`src/rtl/uart_fifo_core.sv`:
```
// Full-duplex UART with runtime framing (5-8 data bits, parity, 1/2 stop) and TX/RX FIFOs.
// Framing and bit period are captured at the start of each frame; RX entries carry error flags.
module uart_fifo_core #(
  parameter int unsigned CLOCK_DIVIDER_WIDTH = 16,
  parameter int unsigned TX_DEPTH_LOG2       = 4,
  parameter int unsigned RX_DEPTH_LOG2       = 4
) (
  input  logic                           clock_i,
  input  logic                           reset_i,
  input  logic [CLOCK_DIVIDER_WIDTH-1:0] clock_divider_i,
  input  logic [1:0]                     data_bits_i,
  input  logic                           parity_bit_i,
  input  logic                           parity_even_i,
  input  logic                           two_stop_bits_i,
  input  logic [7:0]                     tx_data_i,
  input  logic                           tx_valid_i,
  output logic                           tx_ready_o,
  output logic                           tx_busy_o,
  output logic [TX_DEPTH_LOG2:0]         tx_level_o,
  output logic                           serial_o,
  input  logic                           serial_i,
  output logic [7:0]                     rx_data_o,
  output logic                           rx_parity_err_o,
  output logic                           rx_frame_err_o,
  output logic                           rx_valid_o,
  input  logic                           rx_ready_i,
  output logic [RX_DEPTH_LOG2:0]         rx_level_o,
  output logic                           rx_overrun_o,
  input  logic                           overrun_clear_i
);
  localparam int unsigned Cdw = CLOCK_DIVIDER_WIDTH;
  localparam logic [TX_DEPTH_LOG2:0] TxFull = {1'b1, {TX_DEPTH_LOG2{1'b0}}};
  localparam logic [RX_DEPTH_LOG2:0] RxFull = {1'b1, {RX_DEPTH_LOG2{1'b0}}};

  typedef enum logic [2:0] {TxIdle, TxStart, TxData, TxParity, TxStop} tx_state_e;
  typedef enum logic [2:0] {RxIdle, RxStart, RxData, RxParity, RxStop, RxBreak} rx_state_e;

  logic [Cdw-1:0] div_eff;
  logic [7:0]     cfg_mask;
  assign div_eff  = (clock_divider_i < Cdw'(4)) ? Cdw'(4) : clock_divider_i;
  assign cfg_mask = 8'hFF >> (~data_bits_i);

  // ---------------------------------------------------------------- TX FIFO
  logic [7:0]               tx_mem_q [2**TX_DEPTH_LOG2];
  logic [TX_DEPTH_LOG2-1:0] tx_wr_q, tx_rd_q;
  logic [TX_DEPTH_LOG2:0]   tx_cnt_q;
  logic                     tx_push, tx_pop;

  assign tx_ready_o = (tx_cnt_q != TxFull);
  assign tx_push    = tx_valid_i && tx_ready_o;
  assign tx_level_o = tx_cnt_q;

  always_ff @(posedge clock_i) begin
    if (tx_push) tx_mem_q[tx_wr_q] <= tx_data_i;
  end

  always_ff @(posedge clock_i) begin
    if (reset_i) begin
      tx_wr_q  <= '0;
      tx_rd_q  <= '0;
      tx_cnt_q <= '0;
    end else begin
      if (tx_push) tx_wr_q <= tx_wr_q + 1'b1;
      if (tx_pop)  tx_rd_q <= tx_rd_q + 1'b1;
      unique case ({tx_push, tx_pop})
        2'b10:   tx_cnt_q <= tx_cnt_q + 1'b1;
        2'b01:   tx_cnt_q <= tx_cnt_q - 1'b1;
        default: tx_cnt_q <= tx_cnt_q;
      endcase
    end
  end

  // ---------------------------------------------------------------- TX FSM
  tx_state_e      tx_st_q;
  logic [Cdw-1:0] tx_tmr_q, tx_div_q;
  logic [7:0]     tx_shift_q, tx_load;
  logic [2:0]     tx_bit_q;
  logic           tx_par_en_q, tx_par_q, tx_two_q, tx_stop_more_q, serial_q;
  logic           tx_load_par, tx_line;

  assign tx_load     = tx_mem_q[tx_rd_q] & cfg_mask;
  assign tx_load_par = parity_even_i ? ^tx_load : ~^tx_load;
  // Pop from idle, or at the end of the last stop bit so frames run back to back.
  assign tx_pop = (tx_cnt_q != '0) &&
                  ((tx_st_q == TxIdle) ||
                   (tx_st_q == TxStop && tx_tmr_q == '0 && !tx_stop_more_q));
  assign tx_busy_o = (tx_cnt_q != '0) || (tx_st_q != TxIdle);
  assign serial_o  = serial_q;

  always_comb begin
    tx_line = 1'b1;
    unique case (tx_st_q)
      TxStart:  tx_line = 1'b0;
      TxData:   tx_line = tx_shift_q[0];
      TxParity: tx_line = tx_par_q;
      default:  tx_line = 1'b1;
    endcase
  end

  always_ff @(posedge clock_i) begin
    if (reset_i) begin
      tx_st_q        <= TxIdle;
      tx_tmr_q       <= '0;
      tx_div_q       <= Cdw'(4);
      tx_shift_q     <= '0;
      tx_bit_q       <= '0;
      tx_par_en_q    <= 1'b0;
      tx_par_q       <= 1'b0;
      tx_two_q       <= 1'b0;
      tx_stop_more_q <= 1'b0;
      serial_q       <= 1'b1;
    end else begin
      serial_q <= tx_line;
      if (tx_st_q != TxIdle) begin
        if (tx_tmr_q != '0) begin
          tx_tmr_q <= tx_tmr_q - 1'b1;
        end else begin
          tx_tmr_q <= tx_div_q - 1'b1;
          unique case (tx_st_q)
            TxStart: tx_st_q <= TxData;
            TxData: begin
              tx_shift_q <= tx_shift_q >> 1;
              if (tx_bit_q == '0) begin
                tx_st_q        <= tx_par_en_q ? TxParity : TxStop;
                tx_stop_more_q <= tx_two_q;
              end else begin
                tx_bit_q <= tx_bit_q - 1'b1;
              end
            end
            TxParity: begin
              tx_st_q        <= TxStop;
              tx_stop_more_q <= tx_two_q;
            end
            TxStop: begin
              if (tx_stop_more_q) tx_stop_more_q <= 1'b0;
              else                tx_st_q        <= TxIdle;
            end
            default: tx_st_q <= TxIdle;
          endcase
        end
      end
      if (tx_pop) begin
        tx_st_q     <= TxStart;
        tx_tmr_q    <= div_eff - 1'b1;
        tx_div_q    <= div_eff;
        tx_shift_q  <= tx_load;
        tx_par_q    <= tx_load_par;
        tx_bit_q    <= {1'b1, data_bits_i};
        tx_par_en_q <= parity_bit_i;
        tx_two_q    <= two_stop_bits_i;
      end
    end
  end

  // ---------------------------------------------------------------- RX FSM
  rx_state_e      rx_st_q;
  logic           rx_meta_q, rx_sync_q, rx_prev_q;
  logic [Cdw-1:0] rx_tmr_q, rx_div_q;
  logic [7:0]     rx_data_q;
  logic [2:0]     rx_idx_q, rx_last_q;
  logic           rx_par_en_q, rx_even_q, rx_perr_q;
  logic           rx_tick, rx_push;
  logic [9:0]     rx_push_word;

  assign rx_tick      = (rx_tmr_q == '0);
  assign rx_push      = (rx_st_q == RxStop) && rx_tick;
  assign rx_push_word = {~rx_sync_q, rx_perr_q, rx_data_q};

  always_ff @(posedge clock_i) begin
    if (reset_i) begin
      rx_meta_q <= 1'b1;
      rx_sync_q <= 1'b1;
      rx_prev_q <= 1'b1;
    end else begin
      rx_meta_q <= serial_i;
      rx_sync_q <= rx_meta_q;
      rx_prev_q <= rx_sync_q;
    end
  end

  always_ff @(posedge clock_i) begin
    if (reset_i) begin
      rx_st_q     <= RxIdle;
      rx_tmr_q    <= '0;
      rx_div_q    <= Cdw'(4);
      rx_data_q   <= '0;
      rx_idx_q    <= '0;
      rx_last_q   <= '0;
      rx_par_en_q <= 1'b0;
      rx_even_q   <= 1'b0;
      rx_perr_q   <= 1'b0;
    end else begin
      if (!rx_tick) rx_tmr_q <= rx_tmr_q - 1'b1;
      unique case (rx_st_q)
        RxIdle: begin
          if (rx_prev_q && !rx_sync_q) begin
            rx_st_q     <= RxStart;
            rx_tmr_q    <= (div_eff >> 1) - 1'b1;
            rx_div_q    <= div_eff;
            rx_last_q   <= {1'b1, data_bits_i};
            rx_par_en_q <= parity_bit_i;
            rx_even_q   <= parity_even_i;
          end
        end
        RxStart: begin
          if (rx_tick) begin
            if (rx_sync_q) begin
              rx_st_q <= RxIdle;
            end else begin
              rx_st_q   <= RxData;
              rx_tmr_q  <= rx_div_q - 1'b1;
              rx_idx_q  <= '0;
              rx_data_q <= '0;
              rx_perr_q <= 1'b0;
            end
          end
        end
        RxData: begin
          if (rx_tick) begin
            rx_data_q[rx_idx_q] <= rx_sync_q;
            rx_tmr_q            <= rx_div_q - 1'b1;
            if (rx_idx_q == rx_last_q) rx_st_q  <= rx_par_en_q ? RxParity : RxStop;
            else                       rx_idx_q <= rx_idx_q + 1'b1;
          end
        end
        RxParity: begin
          if (rx_tick) begin
            rx_perr_q <= rx_sync_q != (rx_even_q ? ^rx_data_q : ~^rx_data_q);
            rx_tmr_q  <= rx_div_q - 1'b1;
            rx_st_q   <= RxStop;
          end
        end
        // A low stop bit is treated as a possible break: re-arm only once the line is high.
        RxStop:  if (rx_tick) rx_st_q <= rx_sync_q ? RxIdle : RxBreak;
        RxBreak: if (rx_sync_q) rx_st_q <= RxIdle;
        default: rx_st_q <= RxIdle;
      endcase
    end
  end

  // ---------------------------------------------------------------- RX FIFO
  logic [9:0]               rx_mem_q [2**RX_DEPTH_LOG2];
  logic [RX_DEPTH_LOG2-1:0] rx_wr_q, rx_rd_q;
  logic [RX_DEPTH_LOG2:0]   rx_cnt_q;
  logic                     rx_full, rx_pop, rx_wr, rx_drop, rx_ovr_q;
  logic [9:0]               rx_head;

  assign rx_full    = (rx_cnt_q == RxFull);
  assign rx_valid_o = (rx_cnt_q != '0);
  assign rx_pop     = rx_ready_i && rx_valid_o;
  assign rx_wr      = rx_push && (!rx_full || rx_pop);
  assign rx_drop    = rx_push && rx_full && !rx_pop;
  assign rx_head    = rx_mem_q[rx_rd_q];

  assign rx_data_o       = rx_valid_o ? rx_head[7:0] : 8'h00;
  assign rx_parity_err_o = rx_valid_o && rx_head[8];
  assign rx_frame_err_o  = rx_valid_o && rx_head[9];
  assign rx_level_o      = rx_cnt_q;
  assign rx_overrun_o    = rx_ovr_q;

  always_ff @(posedge clock_i) begin
    if (rx_wr) rx_mem_q[rx_wr_q] <= rx_push_word;
  end

  always_ff @(posedge clock_i) begin
    if (reset_i) begin
      rx_wr_q  <= '0;
      rx_rd_q  <= '0;
      rx_cnt_q <= '0;
      rx_ovr_q <= 1'b0;
    end else begin
      if (rx_wr)  rx_wr_q <= rx_wr_q + 1'b1;
      if (rx_pop) rx_rd_q <= rx_rd_q + 1'b1;
      unique case ({rx_wr, rx_pop})
        2'b10:   rx_cnt_q <= rx_cnt_q + 1'b1;
        2'b01:   rx_cnt_q <= rx_cnt_q - 1'b1;
        default: rx_cnt_q <= rx_cnt_q;
      endcase
      if (rx_drop)              rx_ovr_q <= 1'b1;
      else if (overrun_clear_i) rx_ovr_q <= 1'b0;
    end
  end

endmodule

```
`config.mk`:
```
export PLATFORM = asap7
export DESIGN_NAME = uart_fifo_core
export DESIGN_NICKNAME = d
export VERILOG_FILES = /design/src/rtl/uart_fifo_core.sv
export SDC_FILE = /design/constraint.sdc
export NUM_CORES = 1
export LEC_CHECK = 0
export BUFFER_PORTS_ARGS = -buffer_cell BUFx2_ASAP7_75t_R
export CAP_MARGIN = 20
export CORE_MARGIN = 1
export CORE_UTILIZATION = 60
export CORNER = BC
export CTS_BUF_LIST = BUFx4_ASAP7_75t_R
export DETAILED_ROUTE_END_ITERATION = 10
export PLACE_DENSITY_LB_ADDON = 0.1
export SLEW_MARGIN = 20
export SYNTH_ARGS = -nofsm -noshare
export SYNTH_HDL_FRONTEND = slang
export SYNTH_SLANG_ARGS = --single-unit
export TNS_END_PERCENT = 10
```
`constraint.sdc`:
```
# times in ps, capacitances in fF
create_clock -name clock_i -period 365 [get_ports clock_i]
set_input_delay 18.25 -clock clock_i [delete_from_list [all_inputs] [get_ports clock_i]]
set_output_delay 18.25 -clock clock_i [all_outputs]
set_load 1 [all_outputs]
```
`asap7_excerpts/config.mk`:
```
# Excerpt of asap7/config.mk
# The design's config.mk overrides what is set with ?=.
export DONT_USE_CELLS          = *x1p*_ASAP7* *xp*_ASAP7*
export DONT_USE_CELLS          += SDF* ICG*
export IO_PLACER_H             ?= M4
export IO_PLACER_V             ?= M5
export PLACE_DENSITY ?= 0.60
export MIN_ROUTING_LAYER       ?= M2
export MIN_CLK_ROUTING_LAYER   ?= M4
export MAX_ROUTING_LAYER       ?= M7
```
`asap7_excerpts/tech.lef`:
```
# Excerpt of asap7/lef/asap7_tech_1x_201209.lef
LAYER M2
  TYPE ROUTING ;
  DIRECTION HORIZONTAL ;
  WIDTH 0.018 ;
  PITCH 0.045 0.036 ;
END M2
LAYER M3
  TYPE ROUTING ;
  DIRECTION VERTICAL ;
  PITCH 0.036 ;
  WIDTH 0.018 ;
END M3
LAYER M4
  TYPE ROUTING ;
  DIRECTION HORIZONTAL ;
  PITCH 0.048 ;
  WIDTH 0.024 ;
END M4
LAYER M5
  TYPE ROUTING ;
  DIRECTION VERTICAL ;
  PITCH 0.048 ;
  WIDTH 0.024 ;
END M5
LAYER M6
  TYPE ROUTING ;
  DIRECTION HORIZONTAL ;
  PITCH 0.064 ;
  WIDTH 0.032 ;
END M6
LAYER M7
  TYPE ROUTING ;
  DIRECTION VERTICAL ;
  PITCH 0.064 ;
  WIDTH 0.032 ;
  TYPE ROUTING ;
  DIRECTION VERTICAL ;
END M7
# Excerpt of asap7/lef/asap7sc7p5t_28_R_1x_220121a.lef
SITE asap7sc7p5t
  CLASS CORE ;
  SIZE 0.054 BY 0.270 ;
END asap7sc7p5t
```
`asap7_excerpts/setRC.tcl`:
```
# Excerpt of asap7/setRC.tcl
# kohm/um and fF/um, for estimates until the routed wires are extracted.
set_layer_rc -layer M2 -resistance 4.62311E-02 -capacitance 1.84542E-01
set_layer_rc -layer M3 -resistance 3.63251E-02 -capacitance 1.53955E-01
set_layer_rc -layer M4 -resistance 2.03083E-02 -capacitance 1.89434E-01
set_layer_rc -layer M5 -resistance 1.93005E-02 -capacitance 1.71593E-01
set_layer_rc -layer M6 -resistance 1.18619E-02 -capacitance 1.76146E-01
set_layer_rc -layer M7 -resistance 1.25311E-02 -capacitance 1.47030E-01
set_wire_rc -signal -resistance 3.23151E-02 -capacitance 1.73323E-01
set_wire_rc -clock -resistance 5.13971E-02 -capacitance 1.44549E-01
```
`asap7_excerpts/cells.lib`:
```
/* Parts of the Liberty data used for synthesis and timing (excerpt, values as in the source).
   Cells: for some kinds of gate, the type with the most instances after synthesis of the first run.
   It also covers part of the worst setup path after synthesis of the first run. Delay tables are
   given for some arcs of that path, cut to the rows and columns near its slews and loads. Of an
   arc's conditions, only those that set its delay on the path are kept. Units and nominal
   conditions, the same in each file, are given once. Other cells, attributes and tables are
   omitted. */
/* asap7/lib/NLDM/asap7sc7p5t_INVBUF_RVT_FF_nldm_220122.lib.gz */
library (asap7sc7p5t_INVBUF_RVT_FF_nldm_211120) {
  delay_model : table_lookup;
  capacitive_load_unit (1,ff);
  leakage_power_unit : "1pW";
  time_unit : "1ps";
  voltage_unit : "1V";
  nom_temperature : 0;
  nom_voltage : 0.77;
  operating_conditions (PVT_0P77V_0C) {
    process : 1;
    temperature : 0;
    voltage : 0.77;
  }
  cell (INVx1_ASAP7_75t_R) {
    area : 0.04374;
    leakage_power () {
      value : 32.6162;
    }
    pin (Y) {
      direction : output;
      function : "!A";
    }
    pin (A) {
      direction : input;
      capacitance : 0.683716;
    }
  }
}
/* asap7/lib/NLDM/asap7sc7p5t_SIMPLE_RVT_FF_nldm_211120.lib.gz */
library (asap7sc7p5t_SIMPLE_RVT_FF_nldm_250407) {
  lu_table_template (delay_template_7x7) {
    variable_1 : input_net_transition;
    variable_2 : total_output_net_capacitance;
  }
  cell (AND2x2_ASAP7_75t_R) {
    area : 0.08748;
    pin (Y) {
      direction : output;
      function : "(A * B)";
      timing () {
        related_pin : "B";
        timing_sense : positive_unate;
        timing_type : combinational;
        cell_rise (delay_template_7x7) {
          index_1 ("5, 10");
          index_2 ("1.44, 2.88, 5.76");
          values ( \
            "14.5526, 17.064, 21.3821", \
            "16.0074, 18.5079, 22.8394" \
          );
        }
      }
    }
    pin (A) {
      direction : input;
      capacitance : 0.565527;
    }
    pin (B) {
      direction : input;
      capacitance : 0.577011;
    }
  }
  cell (FAx1_ASAP7_75t_R) {
    area : 0.20412;
    pin (CON) {
      direction : output;
      function : "(!A * !B) + (!A * !CI) + (!B * !CI)";
      timing () {
        related_pin : "CI";
        timing_sense : negative_unate;
        timing_type : combinational;
        when : "(!A * B)";
        cell_rise (delay_template_7x7) {
          index_1 ("10, 20, 40");
          index_2 ("0.72, 1.44, 2.88");
          values ( \
            "14.9002, 18.8075, 26.4331", \
            "17.9819, 21.8717, 29.5052", \
            "23.0376, 27.7676, 35.8551" \
          );
        }
      }
    }
    pin (SN) {
      direction : output;
      function : "(A * B * !CI) + (A * !B * CI) + (!A * B * CI) + (!A * !B * !CI)";
    }
    pin (A) {
      direction : input;
      capacitance : 2.04328;
    }
    pin (B) {
      direction : input;
      capacitance : 2.24198;
    }
    pin (CI) {
      direction : input;
      capacitance : 1.65129;
    }
  }
  cell (NAND2x1_ASAP7_75t_R) {
    area : 0.08748;
    cell_leakage_power : 73.0228;
    leakage_power () {
      value : 73.0228;
    }
    pin (Y) {
      direction : output;
      function : "(!A) + (!B)";
      timing () {
        related_pin : "A";
        timing_sense : negative_unate;
        timing_type : combinational;
        cell_fall (delay_template_7x7) {
          index_1 ("20, 40, 80");
          index_2 ("0.72, 1.44");
          values ( \
            "7.63134, 9.55224", \
            "8.94421, 11.3913", \
            "9.953, 13.2663" \
          );
        }
      }
    }
    pin (A) {
      direction : input;
      capacitance : 1.07898;
    }
    pin (B) {
      direction : input;
      capacitance : 1.08055;
    }
  }
  cell (OR3x1_ASAP7_75t_R) {
    area : 0.08748;
    pin (Y) {
      direction : output;
      function : "(A) + (B) + (C)";
      timing () {
        related_pin : "C";
        timing_sense : positive_unate;
        timing_type : combinational;
        cell_fall (delay_template_7x7) {
          index_1 ("10, 20");
          index_2 ("1.44, 2.88, 5.76");
          values ( \
            "23.1986, 27.4568, 34.8433", \
            "24.8895, 29.1497, 36.5426" \
          );
        }
      }
    }
    pin (A) {
      direction : input;
      capacitance : 0.653695;
    }
    pin (B) {
      direction : input;
      capacitance : 0.613187;
    }
    pin (C) {
      direction : input;
      capacitance : 0.646268;
    }
  }
  cell (XNOR2x2_ASAP7_75t_R) {
    area : 0.16038;
    pin (Y) {
      direction : output;
      function : "(A * B) + (!A * !B)";
      timing () {
        related_pin : "B";
        timing_sense : non_unate;
        timing_type : combinational;
        cell_rise (delay_template_7x7) {
          index_1 ("5, 10");
          index_2 ("1.44, 2.88, 5.76");
          values ( \
            "20.2804, 22.5535, 26.6155", \
            "21.748, 24.0141, 28.081" \
          );
        }
      }
    }
    pin (A) {
      direction : input;
      capacitance : 1.08224;
    }
    pin (B) {
      direction : input;
      capacitance : 1.01434;
    }
  }
}
/* asap7/lib/NLDM/asap7sc7p5t_SEQ_RVT_FF_nldm_220123.lib */
library (asap7sc7p5t_SEQ_RVT_FF_nldm_220123) {
  lu_table_template (delay_template_7x7) {
    variable_1 : input_net_transition;
    variable_2 : total_output_net_capacitance;
  }
  cell (DFFHQNx1_ASAP7_75t_R) {
    area : 0.2916;
    leakage_power () {
      value : 150.698;
    }
    pin (QN) {
      direction : output;
      function : "IQN";
      timing () {
        related_pin : "CLK";
        timing_sense : non_unate;
        timing_type : rising_edge;
        cell_rise (delay_template_7x7) {
          index_1 ("5, 10");
          index_2 ("2.88, 5.76");
          values ( \
            "42.5329, 51.6495", \
            "44.0722, 53.2093" \
          );
        }
      }
    }
    pin (CLK) {
      direction : input;
      capacitance : 0.52201;
    }
    pin (D) {
      direction : input;
      capacitance : 0.62135;
    }
    ff (IQN,IQNN) {
      clocked_on : "CLK";
      next_state : "!D";
    }
  }
}
```
* Word-level counts from Yosys, hierarchy flattened
Memory sizes are Yosys's and may differ from the RTL's. A register that Yosys moved wholly into a read port is not among the register bits. Cells that the tools add are included.
Storage, ports and cells: latch bits 0, memories 2, bits in read-only memories 0, bits in writable memories 288, flip-flop bits (word level) 133
Cells by class: mux-type cells 71, equal/unequal tests 32, div/mod/pow operators 0, add/subtract/negate cells 16, shift operators 1, $mul 0, bitwise logic cells 4, $lt $le $gt $ge 3, reduce and logical (&&, ||, !) cells 53
Memory list:
- rx_mem_q | words 16, width 10, read ports 1, clocked after Yosys merged registers in 1, write ports 1, line 242 | logic [9:0] rx_mem_q [2**RX_DEPTH_LOG2];
- tx_mem_q | words 16, width 8, read ports 1, clocked after Yosys merged registers in 1, write ports 1, line 44 | logic [7:0] tx_mem_q [2**TX_DEPTH_LOG2];
Operator list (number):
- $mux 16 | 9
- $sub 16x1->16 const B | 5
- $mux 8 | 8
- $mux 3 | 21
- $pmux 16 s3 | 1
- $logic_not 16->1 | 2
- $ne 2x2->1 const B | 13
- $reduce_and 4->1 | 6
- $pmux 5 s2 | 2
- $pmux 3 s6 | 1
- $add 4x1->4 const B | 4
- $lt 16x3->1 const B | 1
- $mux 1 | 16
- $mux 4 | 4
- $pmux 8 s2 | 1
- $reduce_bool 16->1 | 1
- $reduce_xnor 8->1 | 2
- $reduce_xor 8->1 | 2
- $sub 15x1->16 const B | 1
- $reduce_bool 2->1 | 7
- $logic_and 1x1->1 | 13
- $eq 3x2->1 const B | 4
- $pmux 3 s4 | 1
- $add 5x1->5 const B | 2
- other kinds (34) | 53

* Depth between registers and ports, before layout
Gate-level depths: netlist of the first run.
word-level depth 7, mapped depth 13

* Worst setup path after synthesis of the first run
OpenSTA, ideal clock, no wires.
path kind register -> register, from reg rx_tmr_q[0], to reg rx_cnt_q[3] (netlist: rx_level_o[3]), period minus slack after synthesis 344.7 ps, stages on the path, launching flop included 14, arrival 329.7 ps, buffers on the path 1, setup slack 20.3 ps, required time 350.0 ps, cell sequence DFFHQNx1 AND5x1 AND4x1 NAND2x1 BUFx3 OR3x1 AND2x2 FAx1 INVx1 FAx1 OR2x2 OA21x2 XNOR2x2 AND2x2
Between the ends: cells in the longest elaborated chain, start to end 5, elaborated cells between the ends (all ways) 7
Ends and longest elaborated chain:
- start, declared | line 158 | logic [Cdw-1:0] rx_tmr_q, rx_div_q;
- start signal, assigned | line 193 | if (!rx_tick) rx_tmr_q <= rx_tmr_q - 1'b1;
- start signal, assigned | line 198 | rx_tmr_q <= (div_eff >> 1) - 1'b1;
- start signal, assigned | line 211 | rx_tmr_q <= rx_div_q - 1'b1;
- $logic_not 16->1 * | line 165 | assign rx_tick = (rx_tmr_q == '0);
- $logic_and 1x1->1 * | line 166 | assign rx_push = (rx_st_q == RxStop) && rx_tick;
- $logic_and 1x1->1 * | line 251 | assign rx_wr = rx_push && (!rx_full || rx_pop);
- $eq 2x1->1 or $eq 2x2->1 (tied branches) | line 274 | unique case ({rx_wr, rx_pop})
- $pmux 5 s2 or $reduce_bool 2->1 (tied branches)
- end signal, assigned | line 275 | 2'b10: rx_cnt_q <= rx_cnt_q + 1'b1;
- end signal, assigned | line 276 | 2'b01: rx_cnt_q <= rx_cnt_q - 1'b1;
- end signal, assigned | line 277 | default: rx_cnt_q <= rx_cnt_q;
- end, declared | line 244 | logic [RX_DEPTH_LOG2:0] rx_cnt_q;
Mark *: on every way between the ends. The rest lies on a longest branch, timed or not. A chain may end at the register's enable or synchronous reset.

* Cells and area after synthesis of the first run, for the excerpt's cell types
Cells by type:
- DFFHQNx1 | number 429, total area 125.096 µm²
- NAND2x1 | number 297, total area 25.982 µm²
- INVx1 | number 235, total area 10.279 µm²
- AND2x2 | number 142, total area 12.422 µm²
- OR3x1 | number 96, total area 8.398 µm²
- XNOR2x2 | number 48, total area 7.698 µm²
- FAx1 | number 4, total area 0.816 µm²
- types not in the excerpt (30) | number 1272, total area 126.525 µm²
- all cells | number 2523, total area 317.217 µm²

* Cell delays on the worst setup path before layout of the first run
OpenSTA, ideal clock, no wires.
Launch: path kind register -> register, launch clock arrival 0.0 ps
Arcs:
- DFFHQNx1 | timing arc CLK -> QN, transitions rise -> rise, slew at the input 0.0 ps, load capacitance 3.52 fF, cell delay 43.0 ps
- AND5x1 | timing arc A -> Y, transitions rise -> rise, slew at the input 29.5 ps, load capacitance 3.77 fF, cell delay 38.9 ps
- AND4x1 | timing arc D -> Y, transitions rise -> rise, slew at the input 29.9 ps, load capacitance 5.21 fF, cell delay 38.5 ps
- NAND2x1 | timing arc A -> Y, transitions rise -> fall, slew at the input 36.4 ps, load capacitance 1.31 fF, cell delay 10.6 ps
- BUFx3 | timing arc A -> Y, transitions fall -> fall, slew at the input 12.6 ps, load capacitance 6.91 fF, cell delay 19.9 ps
- OR3x1 | timing arc C -> Y, transitions fall -> fall, slew at the input 14.7 ps, load capacitance 2.29 fF, cell delay 26.5 ps
- AND2x2 | timing arc B -> Y, transitions fall -> fall, slew at the input 16.2 ps, load capacitance 7.48 fF, cell delay 25.7 ps
- FAx1 | timing arc CI -> CON, transitions fall -> rise, slew at the input 21.6 ps, load capacitance 1.80 fF, cell delay 24.3 ps
- INVx1 | timing arc A -> Y, transitions rise -> fall, slew at the input 37.7 ps, load capacitance 1.65 fF, cell delay 13.5 ps
- FAx1 | timing arc CI -> CON, transitions fall -> rise, slew at the input 16.6 ps, load capacitance 1.25 fF, cell delay 19.8 ps
- OR2x2 | timing arc A -> Y, transitions rise -> rise, slew at the input 31.5 ps, load capacitance 0.64 fF, cell delay 19.9 ps
- OA21x2 | timing arc B -> Y, transitions rise -> rise, slew at the input 6.3 ps, load capacitance 1.01 fF, cell delay 15.7 ps
- XNOR2x2 | timing arc B -> Y, transitions rise -> rise, slew at the input 7.8 ps, load capacitance 0.58 fF, cell delay 19.7 ps
- AND2x2 | timing arc B -> Y, transitions rise -> rise, slew at the input 6.7 ps, load capacitance 0.62 fF, cell delay 13.6 ps
End of the path: arrival 329.7 ps, required time 350.0 ps, setup slack 20.3 ps

==> impl_metrics.xml, run 1 <==
<?xml version="1.0" encoding="UTF-8"?>
<metrics>
  <group name="critical_path">
    <metric name="cp_startpoint_kind" unit="">flop</metric>
    <metric name="crit_required" unit="ps">347</metric>
    <metric name="timing.critical_path.arrival" unit="ps">341</metric>
    <metric name="reg2regPathDepth" unit="">9</metric>
    <metric name="rr_startpoint" unit="">tx_tmr_q[1]</metric>
    <metric name="worstSetupEndpointType" unit="">output pin</metric>
    <metric name="timing_worst_setup_path_type" unit="">reg2out</metric>
    <metric name="worstPathMaxFanout" unit="">63</metric>
    <metric name="worstReg2RegEnd" unit="">tx_tmr_q[15]</metric>
    <metric name="r2r_setup_slack" unit="ps">35</metric>
  </group>
  <group name="sta">
    <metric name="finalWorstPathRequiredPeriod" unit="ps">359</metric>
    <metric name="timing.max_slew.rel_slack" unit="%">50.9</metric>
    <metric name="setup_violations" unit="">0</metric>
    <metric name="unrepaired_setup_endpoints_after_global_routing" unit="">no</metric>
    <metric name="max_slew.worst_pin.slew" unit="ps">157</metric>
    <metric name="finalHoldViolations" unit="">0</metric>
    <metric name="clock.fmax" unit="MHz">2780</metric>
    <metric name="finClkSkew" unit="ps">5.04</metric>
    <metric name="slew_violations" unit="">0</metric>
    <metric name="fin_ws" unit="ps">5.57</metric>
    <metric name="final.setup.tns" unit="ps">0</metric>
    <metric name="final.period_utilization" unit="%">98.5</metric>
  </group>
  <group name="power">
    <metric name="powerDensity" unit="nW/um^2">20600</metric>
    <metric name="ir_drop" unit="mV">5.34</metric>
    <metric name="power.static_leakage" unit="nW">230</metric>
  </group>
  <group name="synthesis">
    <metric name="ys_dominant_reg_cell" unit="">DFFHQNx1_ASAP7_75t_R</metric>
    <metric name="syn_area_per_cell" unit="sq um">0.126</metric>
    <metric name="synth_nets" unit="">2562</metric>
    <metric name="yosysUniqueCellTypes" unit="">37</metric>
    <metric name="yosys_warnings" unit="">1</metric>
    <metric name="yosys_register_bits" unit="">429</metric>
    <metric name="async_reset_ff_share" unit="%">0</metric>
    <metric name="yosysSeqAreaShare" unit="%">39.4</metric>
    <metric name="synth_cells" unit="">2523</metric>
    <metric name="syn_area" unit="sq um">317</metric>
  </group>
  <group name="floorplanning">
    <metric name="initial_core_util" unit="%">60.9</metric>
    <metric name="chip_width" unit="um">25.0</metric>
    <metric name="floorplan.io_pins" unit="">60</metric>
    <metric name="core_area" unit="sq um">521</metric>
    <metric name="std_cell_rows" unit="">84</metric>
    <metric name="design.die.area" unit="sq um">625</metric>
    <metric name="floorplan.die.height" unit="um">25.0</metric>
  </group>
  <group name="clock_network">
    <metric name="tritoncts" unit="">done</metric>
    <metric name="ctsRootBufferMaster" unit="">BUFx4_ASAP7_75t_R</metric>
    <metric name="cts.sink_count" unit="">429</metric>
    <metric name="clk_latency" unit="ps">77</metric>
    <metric name="worst_setup_hold_path_clk_slew" unit="ps">13</metric>
    <metric name="count_of_buffers_added_by_post_cts_timing_repair_for_setup" unit="">0</metric>
    <metric name="numCtsBuffers" unit="">76</metric>
    <metric name="count_of_h_tree_levels_built_during_cts" unit="">3</metric>
    <metric name="cts_buffer_depth" unit="">3</metric>
  </group>
  <group name="route">
    <metric name="ant_nets" unit="">0</metric>
    <metric name="route.detailed.drc" unit="">0</metric>
    <metric name="drt_first_pass_iters" unit="">4</metric>
    <metric name="route.vias.total" unit="">21900</metric>
    <metric name="detail_route.vias_per_cell" unit="">7.68</metric>
    <metric name="wire_per_inst" unit="um">2.22</metric>
    <metric name="wl" unit="um">6310</metric>
    <metric name="drt-initial-drc-count" unit="">513</metric>
  </group>
  <group name="final_layout">
    <metric name="antenna_cells" unit="">0</metric>
    <metric name="finish.net_count" unit="">2672</metric>
    <metric name="area_delta_synth_final" unit="%">6.29</metric>
    <metric name="drive_above_1_share" unit="%">34.3</metric>
    <metric name="post-route-cell-area" unit="sq um">337</metric>
    <metric name="fillCellCount" unit="">2764</metric>
  </group>
  <group name="global_route">
    <metric name="grt_pass1_vias" unit="">20000</metric>
    <metric name="grt_first_pass_wirelength" unit="um">10000</metric>
    <metric name="global_route.usage.total" unit="%">12.2</metric>
    <metric name="globalRoute.totalOverflow" unit="">0</metric>
    <metric name="pin_count_of_the_biggest_net_entering_global_routing" unit="">64</metric>
  </group>
  <group name="min_path">
    <metric name="worst_hold_path.endpoint" unit="">rx_div_q[8]</metric>
    <metric name="hold_depth" unit="">5</metric>
    <metric name="worstHoldStart" unit="">clock_divider_i[8]</metric>
    <metric name="min-delay-path-class" unit="">in2reg</metric>
  </group>
  <group name="place">
    <metric name="placed_cell_area" unit="sq um">317</metric>
    <metric name="post-place-ws" unit="ps">35.6</metric>
    <metric name="port_buffers" unit="">59</metric>
    <metric name="detailed_place_hpwl" unit="um">4150</metric>
    <metric name="routabilityCongestion" unit="">0.558</metric>
  </group>
  <group name="run">
    <metric name="cap_violations" unit="">0</metric>
  </group>
  <group name="run_status">
    <metric name="status" unit="">complete, no violations</metric>
  </group>
</metrics>
how the worst max path moves through the flow:
stage,slack (ps),endpoint,depth (start not counted),startpoint
4_1_cts,10,rx_data_o[3],6,flop
6_report,6,rx_data_o[6],6,flop
5_1_grt,4,rx_data_o[6],6,flop
3_5_place_dp,36,tx_level_o[3],11,tx_tmr_q[1]
2_1_floorplan,20,rx_level_o[3],13,rx_tmr_q[0]
3_3_place_gp,41,tx_level_o[3],11,tx_tmr_q[0]
cell type report:
cell class                      instances  area [sq um]  share of cell area (%)
Timing Repair Buffer                  215          16.8                    4.98
Multi-Input combinational cell       1676           168                    49.9
Clock inverter                         15         0.889                   0.264
Sequential cell                       429           125                    37.1
Inverter                              235          10.3                    3.06
Tap cell                              168          4.90                    1.45
Clock buffer                          106          10.8                    3.21
Yosys cell counts (2+ instances only):
| cell | n | area (sq um) |
|---|---|---|
| OAI22x1_ASAP7_75t_R | 2 | 0.292 |
| AO21x1_ASAP7_75t_R | 211 | 18.5 |
| OA211x2_ASAP7_75t_R | 198 | 23.1 |
| FAx1_ASAP7_75t_R | 4 | 0.816 |
| OR2x2_ASAP7_75t_R | 12 | 1.05 |
| XNOR2x2_ASAP7_75t_R | 48 | 7.70 |
| AO221x1_ASAP7_75t_R | 5 | 0.729 |
| OAI21x1_ASAP7_75t_R | 25 | 2.92 |
| OA21x2_ASAP7_75t_R | 140 | 14.3 |
| AND5x1_ASAP7_75t_R | 9 | 1.05 |
| XOR2x2_ASAP7_75t_R | 20 | 3.21 |
| AO21x2_ASAP7_75t_R | 2 | 0.204 |
| AOI21x1_ASAP7_75t_R | 120 | 14.0 |
| BUFx2_ASAP7_75t_R | 174 | 12.7 |
| OA33x2_ASAP7_75t_R | 8 | 1.17 |
| AND3x1_ASAP7_75t_R | 102 | 8.92 |
| DFFHQNx1_ASAP7_75t_R | 429 | 125 |
| AO22x1_ASAP7_75t_R | 3 | 0.394 |
| NAND2x1_ASAP7_75t_R | 297 | 26.0 |
| AO32x1_ASAP7_75t_R | 6 | 0.700 |
| AOI211x1_ASAP7_75t_R | 15 | 2.62 |
| NOR2x1_ASAP7_75t_R | 160 | 14.0 |
| INVx1_ASAP7_75t_R | 235 | 10.3 |
| NAND3x1_ASAP7_75t_R | 2 | 0.321 |
| AND4x1_ASAP7_75t_R | 23 | 2.35 |
| AND2x4_ASAP7_75t_R | 3 | 0.437 |
| OR3x1_ASAP7_75t_R | 96 | 8.40 |
| OR5x1_ASAP7_75t_R | 2 | 0.233 |
| BUFx4f_ASAP7_75t_R | 2 | 0.233 |
| AND2x2_ASAP7_75t_R | 142 | 12.4 |
| BUFx3_ASAP7_75t_R | 7 | 0.612 |
| OR4x1_ASAP7_75t_R | 16 | 1.63 |
cells by family (layout without fill, tap and decap cells):
group	count (synthesis)	in the layout	share of synthesized area (%)
AOI/OAI and AO/OA	738	738	25.0
xor gates and xnor gates	68	68	3.44
adders and majority gates	4	4	0.257
buffers and inverters	418	571	7.51
DFF	429	429	39.4
and+or+nand+nor	866	866	24.3
registers in the layout, summed over array words and instances (netlist names), 8 cells and up, named ones only:
name / count
rx_mem_q: 160
tx_div_q: 16
rx_div_q: 16
tx_tmr_q: 16
rx_tmr_q: 16
tx_shift_q: 8
tx_mem_q: 128
rx_data_q: 8
metrics by stage:
stage | std cells | hold slack (ps) | total power, mW | util (%)
2_1_floorplan | 2523 | 21.8 | 5.26 | -
3_3_place_gp | 2603 | 30.5 | 5.58 | 60.8
4_1_cts | 2842 | 0.467 | 6.95 | 64.7
6_report | 2844 | 5.97 | 6.94 | 64.8
5_1_grt | 2844 | 0.276 | 7.16 | 64.8
3_5_place_dp | 2603 | 30.7 | 5.60 | 60.8
per-layer routing:
layer	vias to the layer above	wire length, um	global-route usage (%)
M5	0	145	2.68
M4	168	552	2.53
M1	8726	-	-
M2	11900	2480	28.8
M7	-	0	0
M6	0	0	0
M3	1102	3140	25.4
report_power, final:
group          total (mW)  switching [mW]  leakage (nW)  internal, mW
registers            2.50           0.239          62.7          2.26
clock network        1.35           0.651          8.57         0.696
logic                3.10            1.39           159          1.70
placed cells by master (no fill, tap or decap), types with 2 or more instances in the layout:
cell type             netlist  layout
OA211x2_ASAP7_75t_R       198     198
XNOR2x2_ASAP7_75t_R        48      48
AO32x1_ASAP7_75t_R          6       6
AO21x1_ASAP7_75t_R        211     211
BUFx4_ASAP7_75t_R           0     106
AND4x1_ASAP7_75t_R         23      23
OR4x1_ASAP7_75t_R          16      16
AO221x1_ASAP7_75t_R         5       5
BUFx6f_ASAP7_75t_R          0       4
AO21x2_ASAP7_75t_R          2       2
INVx1_ASAP7_75t_R         235     233
AND3x1_ASAP7_75t_R        102     102
AO22x1_ASAP7_75t_R          3       3
OA21x2_ASAP7_75t_R        140     140
NOR2x1_ASAP7_75t_R        160     160
DFFHQNx1_ASAP7_75t_R      429     426
AND2x4_ASAP7_75t_R          3       3
AND5x1_ASAP7_75t_R          9       9
AOI211x1_ASAP7_75t_R       15      15
INVx2_ASAP7_75t_R           0      16
FAx1_ASAP7_75t_R            4       4
OR2x2_ASAP7_75t_R          12      12
OR5x1_ASAP7_75t_R           2       2
BUFx3_ASAP7_75t_R           7      31
AOI21x1_ASAP7_75t_R       120     120
OR3x1_ASAP7_75t_R          96      96
OAI22x1_ASAP7_75t_R         2       2
NAND2x1_ASAP7_75t_R       297     297
OAI21x1_ASAP7_75t_R        25      25
AND2x2_ASAP7_75t_R        142     142
NAND3x1_ASAP7_75t_R         2       2
DFFHQNx2_ASAP7_75t_R        0       2
OA33x2_ASAP7_75t_R          8       8
BUFx2_ASAP7_75t_R         174     179
XOR2x2_ASAP7_75t_R         20      20
critical path, stage by stage (launching register included):
cell	delay, ps
DFFHQNx3_ASAP7_75t_R	73
BUFx24_ASAP7_75t_R	35
OA211x2_ASAP7_75t_R	47
OR3x1_ASAP7_75t_R	22
AND3x1_ASAP7_75t_R	14
OA21x2_ASAP7_75t_R	17
BUFx2_ASAP7_75t_R	14
timing repair:
item,CTS,global route
endpoints found under the setup margin,0,9
resized for setup,0,1
hold endpoints to repair,208,2
hold buffers,118,2
(Power assumes the default switching activity.)
==> run 2, diff against run 1 <==
--- a/config.mk
+++ b/config.mk
@@ -12,6 +12,7 @@
 export CORNER = BC
 export CTS_BUF_LIST = BUFx4_ASAP7_75t_R
 export DETAILED_ROUTE_END_ITERATION = 10
+export MAX_ROUTING_LAYER = M5
 export PLACE_DENSITY_LB_ADDON = 0.1
 export SLEW_MARGIN = 20
 export SYNTH_ARGS = -nofsm -noshare
==> impl_metrics.xml, run 2 (same netlist as run 1, synthesis figures left out) <==
<?xml version="1.0" encoding="UTF-8"?>
<metrics>
  <group name="run">
    <metric name="cap_violations" unit="">0</metric>
  </group>
  <group name="floorplanning">
    <metric name="initial_core_util" unit="%">60.9</metric>
    <metric name="chip_width" unit="um">25.0</metric>
    <metric name="core_area" unit="sq um">521</metric>
    <metric name="std_cell_rows" unit="">84</metric>
    <metric name="floorplan.io_pins" unit="">60</metric>
    <metric name="design.die.area" unit="sq um">625</metric>
    <metric name="floorplan.die.height" unit="um">25.0</metric>
  </group>
  <group name="power">
    <metric name="power.switching" unit="mW">2.29</metric>
    <metric name="finalPower" unit="mW">6.97</metric>
    <metric name="power_switching_share" unit="%">32.9</metric>
    <metric name="p_clk_share" unit="%">19.7</metric>
    <metric name="ir_drop" unit="mV">5.41</metric>
    <metric name="cell_internal_pwr" unit="mW">4.68</metric>
    <metric name="combPwrFrac" unit="%">44.4</metric>
    <metric name="powerDensity" unit="nW/um^2">20700</metric>
    <metric name="share_seq_of_total_power" unit="%">35.9</metric>
    <metric name="power.static_leakage" unit="nW">230</metric>
  </group>
  <group name="route">
    <metric name="drt_m2_wl" unit="um">2480</metric>
    <metric name="drt-initial-drc-count" unit="">545</metric>
    <metric name="wire_per_inst" unit="um">2.25</metric>
    <metric name="ant_nets" unit="">0</metric>
    <metric name="detailroute.wirelength.m3" unit="um">3260</metric>
    <metric name="detail_route.vias_per_cell" unit="">7.75</metric>
    <metric name="m4RoutedLength" unit="um">516</metric>
    <metric name="wl" unit="um">6400</metric>
    <metric name="drt_first_pass_iters" unit="">4</metric>
    <metric name="route.detailed.drc" unit="">0</metric>
    <metric name="route.vias.total" unit="">22100</metric>
  </group>
  <group name="sta">
    <metric name="slew_violations" unit="">0</metric>
    <metric name="final.period_utilization" unit="%">98.6</metric>
    <metric name="timing.max_slew.rel_slack" unit="%">42.1</metric>
    <metric name="unrepaired_setup_endpoints_after_global_routing" unit="">no</metric>
    <metric name="finalHoldViolations" unit="">0</metric>
    <metric name="final.setup.tns" unit="ps">0</metric>
    <metric name="clock.fmax" unit="MHz">2780</metric>
    <metric name="finClkSkew" unit="ps">6.40</metric>
    <metric name="fin_ws" unit="ps">4.96</metric>
    <metric name="finalWorstPathRequiredPeriod" unit="ps">360</metric>
    <metric name="max_slew.worst_pin.slew" unit="ps">185</metric>
    <metric name="setup_violations" unit="">0</metric>
  </group>
  <group name="clock_network">
    <metric name="numCtsBuffers" unit="">75</metric>
    <metric name="count_of_h_tree_levels_built_during_cts" unit="">3</metric>
    <metric name="cts.sink_count" unit="">429</metric>
    <metric name="clk_latency" unit="ps">79</metric>
    <metric name="ctsRootBufferMaster" unit="">BUFx4_ASAP7_75t_R</metric>
    <metric name="tritoncts" unit="">done</metric>
    <metric name="worst_setup_hold_path_clk_slew" unit="ps">13</metric>
    <metric name="count_of_buffers_added_by_post_cts_timing_repair_for_setup" unit="">0</metric>
    <metric name="cts_buffer_depth" unit="">3</metric>
  </group>
  <group name="run_status">
    <metric name="status" unit="">complete, no violations</metric>
  </group>
  <group name="critical_path">
    <metric name="worstSetupEndpointType" unit="">output pin</metric>
    <metric name="cpMaxStageDelayCell" unit="">DFFHQNx3_ASAP7_75t_R</metric>
    <metric name="crit_required" unit="ps">347</metric>
    <metric name="path_delay_family" unit="">flip-flops</metric>
    <metric name="timing.critical_path.buf_inv" unit="">2</metric>
    <metric name="r2r_setup_slack" unit="ps">32</metric>
    <metric name="timing_worst_setup_path_type" unit="">reg2out</metric>
    <metric name="timing.critical_path.arrival" unit="ps">342</metric>
    <metric name="crit_path_max_incr_delay" unit="ps">70</metric>
    <metric name="worstPathMaxFanout" unit="">63</metric>
    <metric name="worstPathCellList" unit="">BUFx24, OA211x2, OR3x1, AND3x1, OA21x2, BUFx2</metric>
    <metric name="cp_startpoint_kind" unit="">flop</metric>
  </group>
  <group name="final_layout">
    <metric name="area_delta_synth_final" unit="%">6.35</metric>
    <metric name="largest_register" unit="">rx_mem_q</metric>
    <metric name="antenna_cells" unit="">0</metric>
    <metric name="largest_register_ff_count" unit="">160</metric>
    <metric name="layout.cells.most_common_list" unit="">426 x DFFHQNx1_ASAP7_75t_R, 297 x NAND2x1_ASAP7_75t_R, 233 x INVx1_ASAP7_75t_R</metric>
    <metric name="reg.largest.list" unit="">rx_mem_q x160, tx_mem_q x128</metric>
    <metric name="finish.utilization" unit="%">64.8</metric>
    <metric name="drive_above_1_share" unit="%">34.4</metric>
    <metric name="most_frequent_standard_cell_in_the_layout_excluding_fill_and_tap_cells" unit="">DFFHQNx1_ASAP7_75t_R</metric>
    <metric name="finish.net_count" unit="">2670</metric>
  </group>
  <group name="global_route">
    <metric name="pin_count_of_the_biggest_net_entering_global_routing" unit="">64</metric>
    <metric name="global_route.usage.total" unit="%">16.0</metric>
    <metric name="grt_first_pass_wirelength" unit="um">10000</metric>
    <metric name="grt_pass1_vias" unit="">20100</metric>
    <metric name="globalRoute.totalOverflow" unit="">0</metric>
  </group>
  <group name="min_path">
    <metric name="min-delay-path-class" unit="">in2reg</metric>
  </group>
  <group name="place">
    <metric name="port_buffers" unit="">59</metric>
    <metric name="detailed_place_hpwl" unit="um">4190</metric>
    <metric name="routabilityCongestion" unit="">0.603</metric>
    <metric name="post-place-ws" unit="ps">32.8</metric>
  </group>
</metrics>
-- run 2: routing by layer --
metal	track usage (%)	vias to the layer above	part of all wire (%)
M1	-	8727	-
M2	28.4	12100	39
M3	26.3	1056	51
M4	2.38	147	8.1
M5	2.58	0	2.2
M6	-	0	0
M7	-	-	0
-- run 2: area by class of cell --
type / instances / area, sq um
Fill cell: 2790 / 183
Multi-Input combinational cell: 1676 / 168
Sequential cell: 429 / 125
Timing Repair Buffer: 214 / 16.6
Clock buffer: 109 / 11.1
Inverter: 235 / 10.3
Tap cell: 168 / 4.90
Clock inverter: 16 / 0.948
-- run 2: power groups by stage --
stage	combinational, mW	sequential, mW	clock (mW)
finish	3.10	2.50	1.38
global route	3.21	2.52	1.45
CTS	3.09	2.50	1.38
detailed placement	3.04	2.56	0
global placement	3.02	2.55	0
floorplan	2.75	2.51	0
-- run 2: worst reg2reg max path, stage delays in order, from the launching register on --
cell                  delay (ps)
DFFHQNx1_ASAP7_75t_R          48
AND4x1_ASAP7_75t_R            36
AND4x2_ASAP7_75t_R            35
AO21x2_ASAP7_75t_R            32
AND5x1_ASAP7_75t_R            36
AO31x2_ASAP7_75t_R            26
AND5x2_ASAP7_75t_R            34
AND5x1_ASAP7_75t_R            35
XNOR2x2_ASAP7_75t_R           27
AOI21x1_ASAP7_75t_R            8
-- run 2: final timing paths --
path | start | to | depth (start not counted)
hold reg to reg | rx_meta_q | rx_sync_q | 1
setup reg to reg | tx_tmr_q[1] | tx_tmr_q[15] | 9
setup / recovery | flop | rx_data_o[6] | 6
hold / removal | clock_divider_i[9] | rx_tmr_q[10] | 5
-- run 2: repair_timing --
action / in CTS / in global routing
gates resized for setup: 0 / 1
hold endpoints to repair: 196 / 2
hold buffers: 117 / 1
endpoints found under the setup margin: 0 / 7
-- run 2: per-stage QoR --
stage | cells | hold WS (ps) | instance area [sq um]
global placement | 2604 | 30.5 | 317
floorplan | 2523 | 21.8 | 317
CTS | 2846 | 0.0273 | 337
global route | 2847 | 0.0523 | 337
detailed placement | 2604 | 30.6 | 317
finish | 2847 | 5.68 | 337
